$ cat src/rtl/fwd_hazard_ctrl.sv
//------------------------------------------------------------------------------
// fwd_hazard_ctrl : EX operand-forward select pre-decode, load-use stall,
//                   branch-flush bubble and saturating debug event counters.
// Revision 1.0
//------------------------------------------------------------------------------
`default_nettype none

module fwd_hazard_ctrl #(
   parameter int REG_AW = 5,
   parameter int CNT_W  = 16
) (
   input  logic              clk,
   input  logic              rst_n,
   input  logic [REG_AW-1:0] id_rs,
   input  logic [REG_AW-1:0] id_rt,
   input  logic              id_uses_rs,
   input  logic              id_uses_rt,
   input  logic [REG_AW-1:0] ex_rd,
   input  logic              ex_regwrite,
   input  logic              ex_memread,
   input  logic [REG_AW-1:0] mem_rd,
   input  logic              mem_regwrite,
   input  logic              flush_i,
   input  logic              freeze_i,
   output logic [1:0]        fwd_a_sel,
   output logic [1:0]        fwd_b_sel,
   output logic              pc_write,
   output logic              ifid_write,
   output logic              idex_bubble,
   output logic [CNT_W-1:0]  stall_cnt,
   output logic [CNT_W-1:0]  flush_cnt,
   output logic [CNT_W-1:0]  fwd_cnt
);

   typedef enum logic {RUN = 1'b0, LU_STALL = 1'b1} state_t;

   state_t            state_q, state_d;
   logic [1:0]        fwd_a_q, fwd_b_q;
   logic [1:0]        sel_a_d, sel_b_d;
   logic [CNT_W-1:0]  stall_q, flush_q, fwd_q;
   logic              lu;
   logic              stall_ev;
   logic [1:0]        fwd_inc;

   // The instruction now in EX/MEM will sit in MEM/WB when the ID one reaches EX.
   function automatic logic [1:0] fwd_sel(
      input logic              uses,
      input logic [REG_AW-1:0] src,
      input logic              exw,
      input logic [REG_AW-1:0] exd,
      input logic              memw,
      input logic [REG_AW-1:0] memd
   );
      if (uses && exw && (exd == src) && (src != '0))
         return 2'b01;
      else if (uses && memw && (memd == src) && (src != '0))
         return 2'b10;
      else
         return 2'b00;
   endfunction

   function automatic logic [CNT_W-1:0] sat_add(
      input logic [CNT_W-1:0] c,
      input logic [1:0]       inc
   );
      logic [CNT_W:0] s;
      s = {1'b0, c} + {{(CNT_W-1){1'b0}}, inc};
      return s[CNT_W] ? {CNT_W{1'b1}} : s[CNT_W-1:0];
   endfunction

   always_comb begin
      sel_a_d = fwd_sel(id_uses_rs, id_rs, ex_regwrite, ex_rd, mem_regwrite, mem_rd);
      sel_b_d = fwd_sel(id_uses_rt, id_rt, ex_regwrite, ex_rd, mem_regwrite, mem_rd);
      lu = ex_memread && (ex_rd != '0) &&
           ((id_uses_rs && (ex_rd == id_rs)) || (id_uses_rt && (ex_rd == id_rt)));
   end

   // Priority: freeze > flush > load-use; LU_STALL always returns to RUN.
   always_comb begin
      state_d     = state_q;
      pc_write    = 1'b1;
      ifid_write  = 1'b1;
      idex_bubble = 1'b0;
      stall_ev    = 1'b0;
      if (freeze_i) begin
         pc_write   = 1'b0;
         ifid_write = 1'b0;
      end else if (flush_i) begin
         idex_bubble = 1'b1;
         state_d     = RUN;
      end else if ((state_q == RUN) && lu) begin
         pc_write    = 1'b0;
         ifid_write  = 1'b0;
         idex_bubble = 1'b1;
         stall_ev    = 1'b1;
         state_d     = LU_STALL;
      end else begin
         state_d = RUN;
      end
   end

   assign fwd_inc = {1'b0, |sel_a_d} + {1'b0, |sel_b_d};

   always_ff @(posedge clk or negedge rst_n) begin
      if (!rst_n) begin
         state_q <= RUN;
         fwd_a_q <= 2'b00;
         fwd_b_q <= 2'b00;
         stall_q <= '0;
         flush_q <= '0;
         fwd_q   <= '0;
      end else if (!freeze_i) begin
         state_q <= state_d;
         if (idex_bubble) begin
            fwd_a_q <= 2'b00;
            fwd_b_q <= 2'b00;
         end else begin
            fwd_a_q <= sel_a_d;
            fwd_b_q <= sel_b_d;
            fwd_q   <= sat_add(fwd_q, fwd_inc);
         end
         if (stall_ev)
            stall_q <= sat_add(stall_q, 2'd1);
         if (flush_i)
            flush_q <= sat_add(flush_q, 2'd1);
      end
   end

   assign fwd_a_sel = fwd_a_q;
   assign fwd_b_sel = fwd_b_q;
   assign stall_cnt = stall_q;
   assign flush_cnt = flush_q;
   assign fwd_cnt   = fwd_q;

endmodule

`default_nettype wire

$ cat config.mk
export PLATFORM = ihp-sg13g2
export DESIGN_NAME = fwd_hazard_ctrl
export DESIGN_NICKNAME = d
export VERILOG_FILES = /design/src/rtl/fwd_hazard_ctrl.sv
export SDC_FILE = /design/constraint.sdc
export NUM_CORES = 1
export LEC_CHECK = 0
export BUFFER_PORTS_ARGS = -buffer_cell sg13g2_buf_2
export CAP_MARGIN = 20
export CORE_ASPECT_RATIO = 1.75
export CORE_MARGIN = 20
export CORE_UTILIZATION = 49
export DETAILED_ROUTE_END_ITERATION = 10
export GPL_ROUTABILITY_DRIVEN = 0
export PLACE_DENSITY = 0.8
export SLEW_MARGIN = 20
export SYNTH_ARGS = -nofsm -noshare
export SYNTH_HDL_FRONTEND = slang
export SYNTH_SLANG_ARGS = --single-unit
$ cat constraint.sdc
create_clock -name clk -period 1.4 [get_ports clk]
set_clock_uncertainty 0.05 [all_clocks]
set_input_delay 0.14 -clock clk [delete_from_list [all_inputs] [get_ports clk]]
set_output_delay 0.14 -clock clk [all_outputs]
set_load 0.03 [all_outputs]
==> results of run 1 <==
==> worst reg2reg max path: cells and delay by family, from the launching register on <==
| kind | cells | stage delay, ps |
|---|---|---|
| DFF | 1 | 190 |
| and+or+nand+nor | 6 | 760 |
| muxes | 1 | 160 |
| buffers and inverters | 2 | 210 |
==> stage by stage <==
step	std cells	cell area (um2)
after global placement	451	6626
after detailed placement	451	6626
final	484	7094
after floorplan	306	5436
after CTS	473	6877
after global routing	484	7094
==> cell type report <==
class                           count  area share [%]
Clock inverter                      3          0.2302
Multi-Input combinational cell    236           37.77
Inverter                            4          0.3069
Timing Repair Buffer              175           22.69
Clock buffer                       13           2.251
Sequential cell                    53           36.75
==> registers in the layout (all words and copies together), names as in the netlist <==
register   cells
state_q        1
flush_cnt     16
stall_cnt     16
fwd_b_sel      2
fwd_a_sel      2
fwd_cnt       16
==> where the power goes <==
part           internal, mW  switching, mW  total, mW
clock                 0.276          0.331      0.606
sequential             2.17         0.0628       2.23
combinational         0.238          0.305      0.543
total                  2.68          0.699       3.38
==> logic make-up after synthesis <==
logic type | synth area share (%)
compound gates | 4.245
simple gates | 27.89
xor+xnor | 9.632
mux | 6.355
flops | 47.86
buf+inv | 4.013
==> cells in the mapped netlist, types with 2 or more instances <==
cell type	instances	area, um2
xnor2_1	10	145.2
nor4_2	3	65.32
nand2b_1	5	45.36
and2_1	9	81.65
dfrbpq_1	53	2596
nand3_1	21	190.5
a22oi_1	3	32.55
xor2_1	26	377.4
nor4_1	5	54.43
and4_1	4	58.06
a21o_1	4	50.80
o21ai_1	6	54.43
nor3_1	5	45.36
a221oi_1	2	29.03
buf_1	3	21.77
mux2_1	19	344.7
buf_2	2	18.14
or2_1	4	36.29
nor2b_1	11	99.79
a21oi_1	7	63.50
nand4_1	24	261.3
buf_4	6	87.09
nor3_2	2	32.66
nand2_1	47	341.1
inv_1	4	21.77
nor2_1	8	58.06
and3_1	3	38.10
or4_1	2	29.03
and3_2	3	38.10
==> routing by layer <==
layer	up-vias	wire length, um
Metal1	1473	-
Metal2	1290	7197
Metal3	95	4240
Metal4	0	493
Metal5	-	0
==> final timing paths <==
kind	cells past startpoint	from	end	slack, ps
setup / recovery	9	fwd_cnt[4]	fwd_cnt[12]	-100
hold / removal	1	rst_n	flush_cnt[6]	90
setup reg to reg	9	fwd_cnt[4]	fwd_cnt[12]	-100
hold reg to reg	2	fwd_a_sel[0]	fwd_a_sel[0]	240
max in group asynchronous	3	rst_n	fwd_b_sel[0]	820
min in group clk	4	ex_regwrite	fwd_a_sel[0]	160
==> repair_timing <==
| item | in CTS | in global routing |
|---|---|---|
| pin swaps | 6 | 21 |
| resized for setup | 5 | 19 |
| setup buffers | 6 | 15 |
| endpoints found under the setup margin | 14 | 38 |
==> summary.md, run 1 <==
| Metric | Value |
|---|---|
| Core Region | 10780 um2 |
| Max VDD drop | 4.239 mV |
| Worst-Margin Slew | 227.4 ps |
| IO Pins | 84 |
| Setup TNS | -873.2 ps |
| Area delta synth->final | 30.77% |
| Tapcell count | 0 |
| Register area | 2607 um2 |
| Final min period | 1498 ps |
| Die outline height | 179.2 um |
| GRT Max-Usage Layer | Metal2 |
| GRT Resource Usage Total | 7.579% |
| Leakage | 277.2 nW |
| Initial Util | 50.34% |
| RSZ-0062 raised after global routing | yes |
| Critical path peak fanout | 4 |
| DRC Markers | 0 |
| Fin Hold WS | 91.80 ps |
| Critical path's slowest cell | dfrbpq_2 |
| Critical Path, Cell by Cell | and4_1 -> and3_2 -> and3_2 -> nand4_1 -> buf_2 -> buf_1 -> nor3_2 -> nand3_1 -> mux2_1 |
| Final hold vios | 0 |
| Hold Crit Class | input port to asynchronous set/reset pin |
| Vias in the first global route | 2626 |
| Root buf cell | buf_4 |
| Gr ovfl total | 0 |
| Largest net degree at the start of global routing | 9 |
| GR Layer Usage Metal4 | 0% |
| Dpl ws | -228.9 ps |
| CP endpoint kind | flop |
| Antenna cells | 0 |
| WP data required | 1470 ps |
| Leading cell type in the layout, fill and taps excluded | buf_2 |
| Drt pass-1 iters | 4 |
| Mean area per synthesized cell | 17.73 um2 |
| Fin util | 65.82% |
| Num CTS Buffers | 9 |
| Startpoint Class | flop |
| IO Port Bufs | 83 |
| Antenna violations before repair | 0 |
| Critical path class | flop to flop |
| Syn Inst Count | 306 |
| # fillers | 522 |
| Crit-path leading delay family | simple AND/OR/NAND/NOR gates |
| # hold bufs at CTS | 0 |
| Number of max-cap violations | 0 |
| WP buf/inv | 2 |
| Worst-Skew Late Latency | 240 ps |
| #FFs+latches synth | 53 |
| Share of cells above drive strength 1 | 29.75% |
| Die Wd | 119.5 um |
| Max-slew violations | 0 |
| H-tree Lvls | 3 |
| Multi-input gate area | 2680 um2 |
| Slew margin rel. | 90.93% |
| Critical path arrival | 1570 ps |
| Vias per cell | 5.905 |
| Routed length per placed instance | 24.65 um |
| Metal3 Resource Use GR | 9.343% |
| Power Dens Cells | 476.9 nW/um2 |
| Mapped cell area | 5425 um2 |
| Syn Nets | 335 |
| Vias | 2858 |
| Fmax achieved | 667.4 MHz |
| First-pass GRT wire length | 17.64 mm |
| Critical Path Max Stage Delay | 190 ps |
| Final #Nets | 508 |
| Fin worst setup slack | -98.34 ps |
| CTS sink cnt | 53 |
| Die area | 21420 um2 |
| Deepest clock path buffer count | 2 |
| Period utilization | 107.0% |
| Failing checks | negative setup slack |
| Synth Flop Type | dfrbpq_1 |
| Post-DRT Antenna Nets | 0 |
| Initial drt markers | 176 |
| Status | finished with violations |
| Row count | 36 |
| Cell variety after synth | 34 |
| Post-DP HPWL | 9.346 mm |
| Power Total | 3.383 mW |
| Pins over their fanout limit | 0 |
| Post-Route WL | 11.93 mm |
| CP dominant cell by count | and3_2 |
| Setup violators final | 15 |
| Most frequent cells in the layout | buf_2, buf_1, dfrbpq_1 |
| TritonCTS clock tree | built |
| Metal2 GRT Util | 22.81% |
| Worst-path clk slew | 50 ps |
| Sequential area share after synthesis | 47.86% |
| Synthesis Warnings | 1 |
No activity file was read; power rests on OpenSTA's default activity.
==> run 2: changes to the inputs <==
--- a/config.mk
+++ b/config.mk
@@ -13,6 +13,7 @@
 export DETAILED_ROUTE_END_ITERATION = 10
 export GPL_ROUTABILITY_DRIVEN = 0
 export PLACE_DENSITY = 0.8
+export RECOVER_POWER = 50
 export SLEW_MARGIN = 20
 export SYNTH_ARGS = -nofsm -noshare
 export SYNTH_HDL_FRONTEND = slang
==> run 2 against run 1 <==
The flow still finishes with violations (negative setup slack). Routed wire length increased by 0.22%. Final cell count unchanged. Critical path depth unchanged. Utilization decreased by 0.49 points. Global-route usage unchanged. Design area decreased by 0.74%. Critical path type unchanged. Critical endpoint unchanged. Largest power group unchanged. Highest routed layer unchanged.
==> summary.md, run 2 (synthesis results as in run 1) <==
| Metric | Value |
|---|---|
| Gr ovfl total | 0 (unchanged) |
| Startpoint Class | flop (unchanged) |
| CP dominant cell by count | and3_2 (unchanged) |
| Routed length per placed instance | 24.70 um (was 24.65 um) |
| Register area | 2607 um2 (unchanged) |
| Slew margin rel. | 90.93% (about the same) |
| # hold bufs at CTS | 0 (unchanged) |
| Period utilization | 107.1% (was 107.0%) |
| TritonCTS clock tree | built (unchanged) |
| Largest net degree at the start of global routing | 9 (unchanged) |
| Vias in the first global route | 2626 (unchanged) |
| Leading cell type in the layout, fill and taps excluded | buf_1 (was buf_2) |
| Placed Instances | 451 (unchanged) |
| Antenna cells | 0 (unchanged) |
| Failing checks | negative setup slack (unchanged) |
| Fmax achieved | 666.6 MHz (was 667.4 MHz) |
| Num CTS Buffers | 9 (unchanged) |
| Vias per cell | 5.975 (was 5.905) |
| Power Dens Cells | 479.4 nW/um2 (was 476.9 nW/um2) |
| Status | finished with violations (unchanged) |
| Share of cells above drive strength 1 | 26.03% (was 29.75%) |
| Dpl ws | -228.9 ps (unchanged) |
| Critical path arrival | 1570 ps (about the same) |
| Hold Crit Class | input port to asynchronous set/reset pin (unchanged) |
| Final min period | 1500 ps (was 1498 ps) |
| Final #Nets | 508 (unchanged) |
| Max-slew violations | 0 (unchanged) |
| IO Pins | 84 (unchanged) |
| Drt pass-1 iters | 4 (unchanged) |
| Tapcell count | 0 (unchanged) |
| Post-DP HPWL | 9.346 mm (unchanged) |
| WP data required | 1470 ps (about the same) |
| Post-Route WL | 11.96 mm (was 11.93 mm) |
| Multi-input gate area | 2680 um2 (unchanged) |
| Initial Util | 50.34% (unchanged) |
| # fillers | 534 (was 522) |
| Core Region | 10780 um2 (unchanged) |
| Worst-path clk slew | 50 ps (about the same) |
| Critical path class | flop to flop (unchanged) |
| Initial drt markers | 185 (was 176) |
| Row count | 36 (unchanged) |
| Antenna violations before repair | 0 (unchanged) |
| Worst-Margin Slew | 227.5 ps (was 227.4 ps) |
| Fin cells | 484 (unchanged) |
| DRC Markers | 0 (unchanged) |
| Leakage | 276.6 nW (was 277.2 nW) |
| Critical path's slowest cell | dfrbpq_2 (unchanged) |
| CP endpoint kind | flop (unchanged) |
| Setup TNS | -881.1 ps (was -873.2 ps) |
| GRT Resource Usage Total | 7.579% (unchanged) |
| Post-route cell area | 7042 um2 (was 7094 um2) |
| Pins over their fanout limit | 0 (unchanged) |
| Critical Path Max Stage Delay | 190 ps (about the same) |
| Critical Path, Cell by Cell | and4_1 -> and3_2 -> and3_2 -> nand4_1 -> buf_2 -> buf_1 -> nor3_2 -> nand3_1 -> mux2_1 (unchanged) |
| Deepest clock path buffer count | 2 (unchanged) |
| Number of max-cap violations | 0 (unchanged) |
| Setup violators final | 15 (unchanged) |
| Critical path peak fanout | 4 (unchanged) |
| RSZ-0062 raised after global routing | yes (unchanged) |
| Most frequent cells in the layout | buf_1, buf_2, dfrbpq_1 (was buf_2, buf_1, dfrbpq_1) |
| Fin Hold WS | 138.5 ps (was 91.80 ps) |
| Placed cell area | 6626 um2 (unchanged) |
| Max VDD drop | 4.235 mV (was 4.239 mV) |
| Die area | 21420 um2 (unchanged) |
| IO Port Bufs | 83 (unchanged) |
| Post-DRT Antenna Nets | 0 (unchanged) |
| First-pass GRT wire length | 17.64 mm (unchanged) |
| Die outline height | 179.2 um (unchanged) |
| CTS sink cnt | 53 (unchanged) |
| H-tree Lvls | 3 (unchanged) |
| Fin worst setup slack | -100.1 ps (was -98.34 ps) |
| Vias | 2892 (was 2858) |
| Die Wd | 119.5 um (unchanged) |
| Worst-Skew Late Latency | 240 ps (about the same) |
| Final hold vios | 0 (unchanged) |
| Root buf cell | buf_4 (unchanged) |
| Area delta synth->final | 29.80% (was 30.77%) |
==> run 2: cell types whose count changed in the layout (fill, tap and decap cells not counted), sizes merged <==
cell,change
dlygate4sd3,+1
buf,-1
==> run 2: power breakdown <==
group | switching (mW) | internal (mW)
Sequential | 0.0623 | 2.17
Clock | 0.334 | 0.275
Combinational | 0.305 | 0.228
==> run 2: per-stage QoR <==
step | utilization, % | total power [mW]
finish | 65.34 | 3.376
global route | 65.34 | 3.486
CTS | 63.80 | 3.370
detailed placement | 61.48 | 2.764
global placement | 61.48 | 2.753
floorplan | - | 2.593
==> run 2: worst max-delay path, delay by kind of cell (launching register included) <==
kind / cells / cell delay (ps)
DFF: 1 / 190
buffers and inverters: 2 / 210
muxes: 1 / 150
and+or+nand+nor: 6 / 760
==> run 2: final cells by class <==
type / count / area share [%]
multi-input combinational: 236 / 38.06
sequential: 53 / 37.03
timing repair buffer: 175 / 22.11
clock buffer: 13 / 2.267
inverter: 4 / 0.3092
clock inverter: 3 / 0.2319
==> run 2: worst paths after layout <==
path / cells after the start / slack, ps / startpoint / end
max: 9 / -100 / fwd_cnt[4] / fwd_cnt[12]
min: 1 / 140 / rst_n / flush_cnt[6]
max reg2reg: 9 / -100 / fwd_cnt[4] / fwd_cnt[12]
min reg2reg: 2 / 240 / fwd_a_sel[0] / fwd_a_sel[0]
max in group asynchronous: 4 / 210 / rst_n / flush_cnt[9]
min in group clk: 4 / 160 / ex_regwrite / fwd_a_sel[0]
==> run 2: layer usage <==
metal / GRT usage [%] / vias up / routed length [um]
Metal5: 0 / - / 0
Metal4: 0 / 0 / 519
Metal3: 9.343 / 106 / 4277
Metal2: 22.81 / 1311 / 7160
Metal1: - / 1475 / -
==> run 2: what timing repair did <==
action,in CTS,in global routing
setup buffers,6,15
hold endpoints to repair,0,0
resized for setup,5,19
pin swaps,6,21
setup endpoints to repair,14,38
==> run 3: changes to the inputs <==
--- a/config.mk
+++ b/config.mk
@@ -5,8 +5,8 @@
 export SDC_FILE = /design/constraint.sdc
 export NUM_CORES = 1
 export LEC_CHECK = 0
-export BUFFER_PORTS_ARGS = -buffer_cell sg13g2_buf_2
-export CAP_MARGIN = 20
+export BUFFER_PORTS_ARGS = -buffer_cell sg13g2_buf_4
+export CAP_MARGIN = 10
 export CORE_ASPECT_RATIO = 1.75
 export CORE_MARGIN = 20
 export CORE_UTILIZATION = 49
@@ -14,6 +14,7 @@
 export GPL_ROUTABILITY_DRIVEN = 0
 export PLACE_DENSITY = 0.8
 export RECOVER_POWER = 50
+export REMOVE_ABC_BUFFERS = 1
 export SLEW_MARGIN = 20
 export SYNTH_ARGS = -nofsm -noshare
 export SYNTH_HDL_FRONTEND = slang
==> run 3 against run 2 <==
The flow still finishes with violations (negative setup slack). Non-clock buffer count down 9. Worst setup slack improved by 21 ps. Design area is 4.4% higher. Via count down 4.7%. Sequential cell count did not move. Critical path depth down 1. Final cell count shrank 2.7%. Die area did not move. Clock power shrank 8.5%. Combinational power rose by 19%. Sequential share of layout area shrank 1.7 points. Routed wire length rose by 0.25%.
==> summary.md, run 3 (synthesis results as in run 1) <==
| Metric | Value |
|---|---|
| Root buf cell | buf_4 (unchanged) |
| Startpoint Class | flop (unchanged) |
| Critical path peak fanout | 4 (unchanged) |
| Final #Nets | 499 (was 508) |
| Cell Int Power | 2.710 mW (was 2.674 mW) |
| H-tree Lvls | 3 (unchanged) |
| Metal4 WL | 605 um (was 519 um) |
| # fillers | 540 (was 534) |
| Flop2flop setup slack | -80 ps (was -100 ps) |
| Power Total | 3.405 mW (was 3.376 mW) |
| Critical Path Max Stage Delay | 190 ps (about the same) |
| Combinational Power Share | 18.6% (was 15.8%) |
| # hold bufs at CTS | 0 (unchanged) |
| Slew margin rel. | 90.16% (was 90.93%) |
| Die Wd | 119.5 um (unchanged) |
| Initial Util | 50.34% (unchanged) |
| CP endpoint kind | flop (unchanged) |
| Worst-path clk slew | 50 ps (about the same) |
| Critical path's slowest cell | dfrbpq_1 (was dfrbpq_2) |
| Post-Route WL | 11.99 mm (was 11.96 mm) |
| IO Port Bufs | 83 (unchanged) |
| Gr ovfl total | 0 (unchanged) |
| Initial drt markers | 175 (was 185) |
| Power Dens Cells | 463.1 nW/um2 (was 479.4 nW/um2) |
| Post-route cell area | 7352 um2 (was 7042 um2) |
| Vias per cell | 5.854 (was 5.975) |
| Share of cells above drive strength 1 | 27.81% (was 26.03%) |
| Area delta synth->final | 35.52% (was 29.80%) |
| Antenna cells | 0 (unchanged) |
| Most frequent cells in the layout | buf_4, buf_1, dfrbpq_1 (was buf_1, buf_2, dfrbpq_1) |
| Critical path class | flop to flop (unchanged) |
| Critical Path, Cell by Cell | and4_1 -> and3_2 -> and3_2 -> nand4_1 -> buf_2 -> nor4_2 -> nand3_1 -> mux2_1 (was and4_1 -> and3_2 -> and3_2 -> nand4_1 -> buf_2 -> buf_1 -> nor3_2 -> nand3_1 -> mux2_1) |
| First-pass GRT wire length | 18.43 mm (was 17.64 mm) |
| Routed length per placed instance | 25.45 um (was 24.70 um) |
| Post-DP HPWL | 9.774 mm (was 9.346 mm) |
| Leakage | 263.8 nW (was 276.6 nW) |
| Status | finished with violations (unchanged) |
| Period utilization | 105.7% (was 107.1%) |
| Flop pwr share | 65.0% (was 66.1%) |
| CTS sink cnt | 53 (unchanged) |
| Clock share of power | 16.4% (was 18.1%) |
| Tapcell count | 0 (unchanged) |
| RSZ-0062 raised after global routing | yes (unchanged) |
| Vias in the first global route | 2747 (was 2626) |
| Core Region | 10780 um2 (unchanged) |
| WP data required | 1460 ps (was 1470 ps) |
| Failing checks | negative setup slack (unchanged) |
| Vias | 2757 (was 2892) |
| Num CTS Buffers | 9 (unchanged) |
| Fin util | 68.22% (was 65.34%) |
| Final min period | 1479 ps (was 1500 ps) |
| Pins over their fanout limit | 0 (unchanged) |
| TritonCTS clock tree | built (unchanged) |
| Die outline height | 179.2 um (unchanged) |
| Deepest clock path buffer count | 2 (unchanged) |
| Crit-path leading delay family | simple AND/OR/NAND/NOR gates (unchanged) |
| Post-DRT Antenna Nets | 0 (unchanged) |
| DRC Markers | 0 (unchanged) |
| CP dominant cell by count | and3_2 (unchanged) |
| Fin cells | 471 (was 484) |
| Dpl ws | -193.5 ps (was -228.9 ps) |
| Sw Ratio | 20.39% (was 20.79%) |
| Fin worst setup slack | -79.22 ps (was -100.1 ps) |
| Die area | 21420 um2 (unchanged) |
| Psw | 694.3 uW (was 701.7 uW) |
| Drt pass-1 iters | 4 (unchanged) |
| IO Pins | 84 (unchanged) |
| Final hold vios | 0 (unchanged) |
| Setup violators final | 13 (was 15) |
| Placed Instances | 448 (was 451) |
| Row count | 36 (unchanged) |
| Max VDD drop | 6.983 mV (was 4.235 mV) |
| Metal3 Routed Length | 4.492 mm (was 4.277 mm) |
| Largest net degree at the start of global routing | 9 (unchanged) |
| Antenna violations before repair | 0 (unchanged) |
| GRT Resource Usage Total | 7.818% (was 7.579%) |
| WP buf/inv | 1 (was 2) |
| Leading cell type in the layout, fill and taps excluded | buf_4 (was buf_1) |
| Worst-Margin Slew | 246.8 ps (was 227.5 ps) |
| Number of max-cap violations | 0 (unchanged) |
| Fmax achieved | 676.0 MHz (was 666.6 MHz) |
| Critical path arrival | 1540 ps (was 1570 ps) |
| Metal2 WL | 6.888 mm (was 7.160 mm) |
| Hold Crit Class | input port to asynchronous set/reset pin (unchanged) |
| Placed cell area | 7071 um2 (was 6626 um2) |
| Max-slew violations | 0 (unchanged) |
| Worst-Skew Late Latency | 230 ps (was 240 ps) |
==> run 3: changes by cell type in the layout (fill, tap and decap cells not counted), sizes merged <==
cell	previous run	this run
buf	187	175
dlygate4sd3	1	0
==> run 3: layer usage <==
metal / share of wire, % / global-route usage [%] / vias up
Metal1: - / - / 1463
Metal2: 57 / 22.66 / 1209
Metal3: 37 / 10.29 / 85
Metal4: 5.0 / 0 / 0
Metal5: 0 / 0 / -
==> run 3: worst paths after layout <==
path                              start            to  cells after the start
min in group clk            ex_regwrite  fwd_a_sel[0]                      4
max reg2reg                  fwd_cnt[4]   fwd_cnt[14]                      8
max in group asynchronous         rst_n  stall_cnt[4]                      3
min                               rst_n    fwd_cnt[6]                      1
min reg2reg                fwd_a_sel[1]  fwd_a_sel[1]                      2
max                          fwd_cnt[4]   fwd_cnt[14]                      8
==> run 3: repair_timing <==
action	in CTS	in global routing
endpoints found under the setup margin	15	39
resized for setup	5	25
setup buffers	5	8
pin swaps	9	13
==> run 3: layout make-up <==
class	count	area [um2]	share of cell area, %
Clock inverter	3	16.33	0.2221
Multi-Input combinational cell	236	2698	36.70
Inverter	4	21.77	0.2962
Sequential cell	53	2596	35.32
Timing Repair Buffer	166	1889	25.69
Clock buffer	9	130.6	1.777
==> run 3: metrics by stage <==
stage	hold slack (ps)	setup TNS [ps]
3_5_place_dp	243.8	-4383
6_report	164.0	-543.4
4_1_cts	53.40	-402.1
2_1_floorplan	185.6	-5829
5_1_grt	159.2	-2250
3_3_place_gp	240.3	-3343
==> run 3: power by group through the flow <==
| stage | clock [mW] | combinational [mW] | sequential, mW |
|---|---|---|---|
| floorplan | 0 | 0.168 | 2.34 |
| global placement | 0 | 0.601 | 2.24 |
| detailed placement | 0 | 0.614 | 2.24 |
| CTS | 0.581 | 0.620 | 2.21 |
| global route | 0.631 | 0.679 | 2.22 |
| finish | 0.558 | 0.635 | 2.21 |
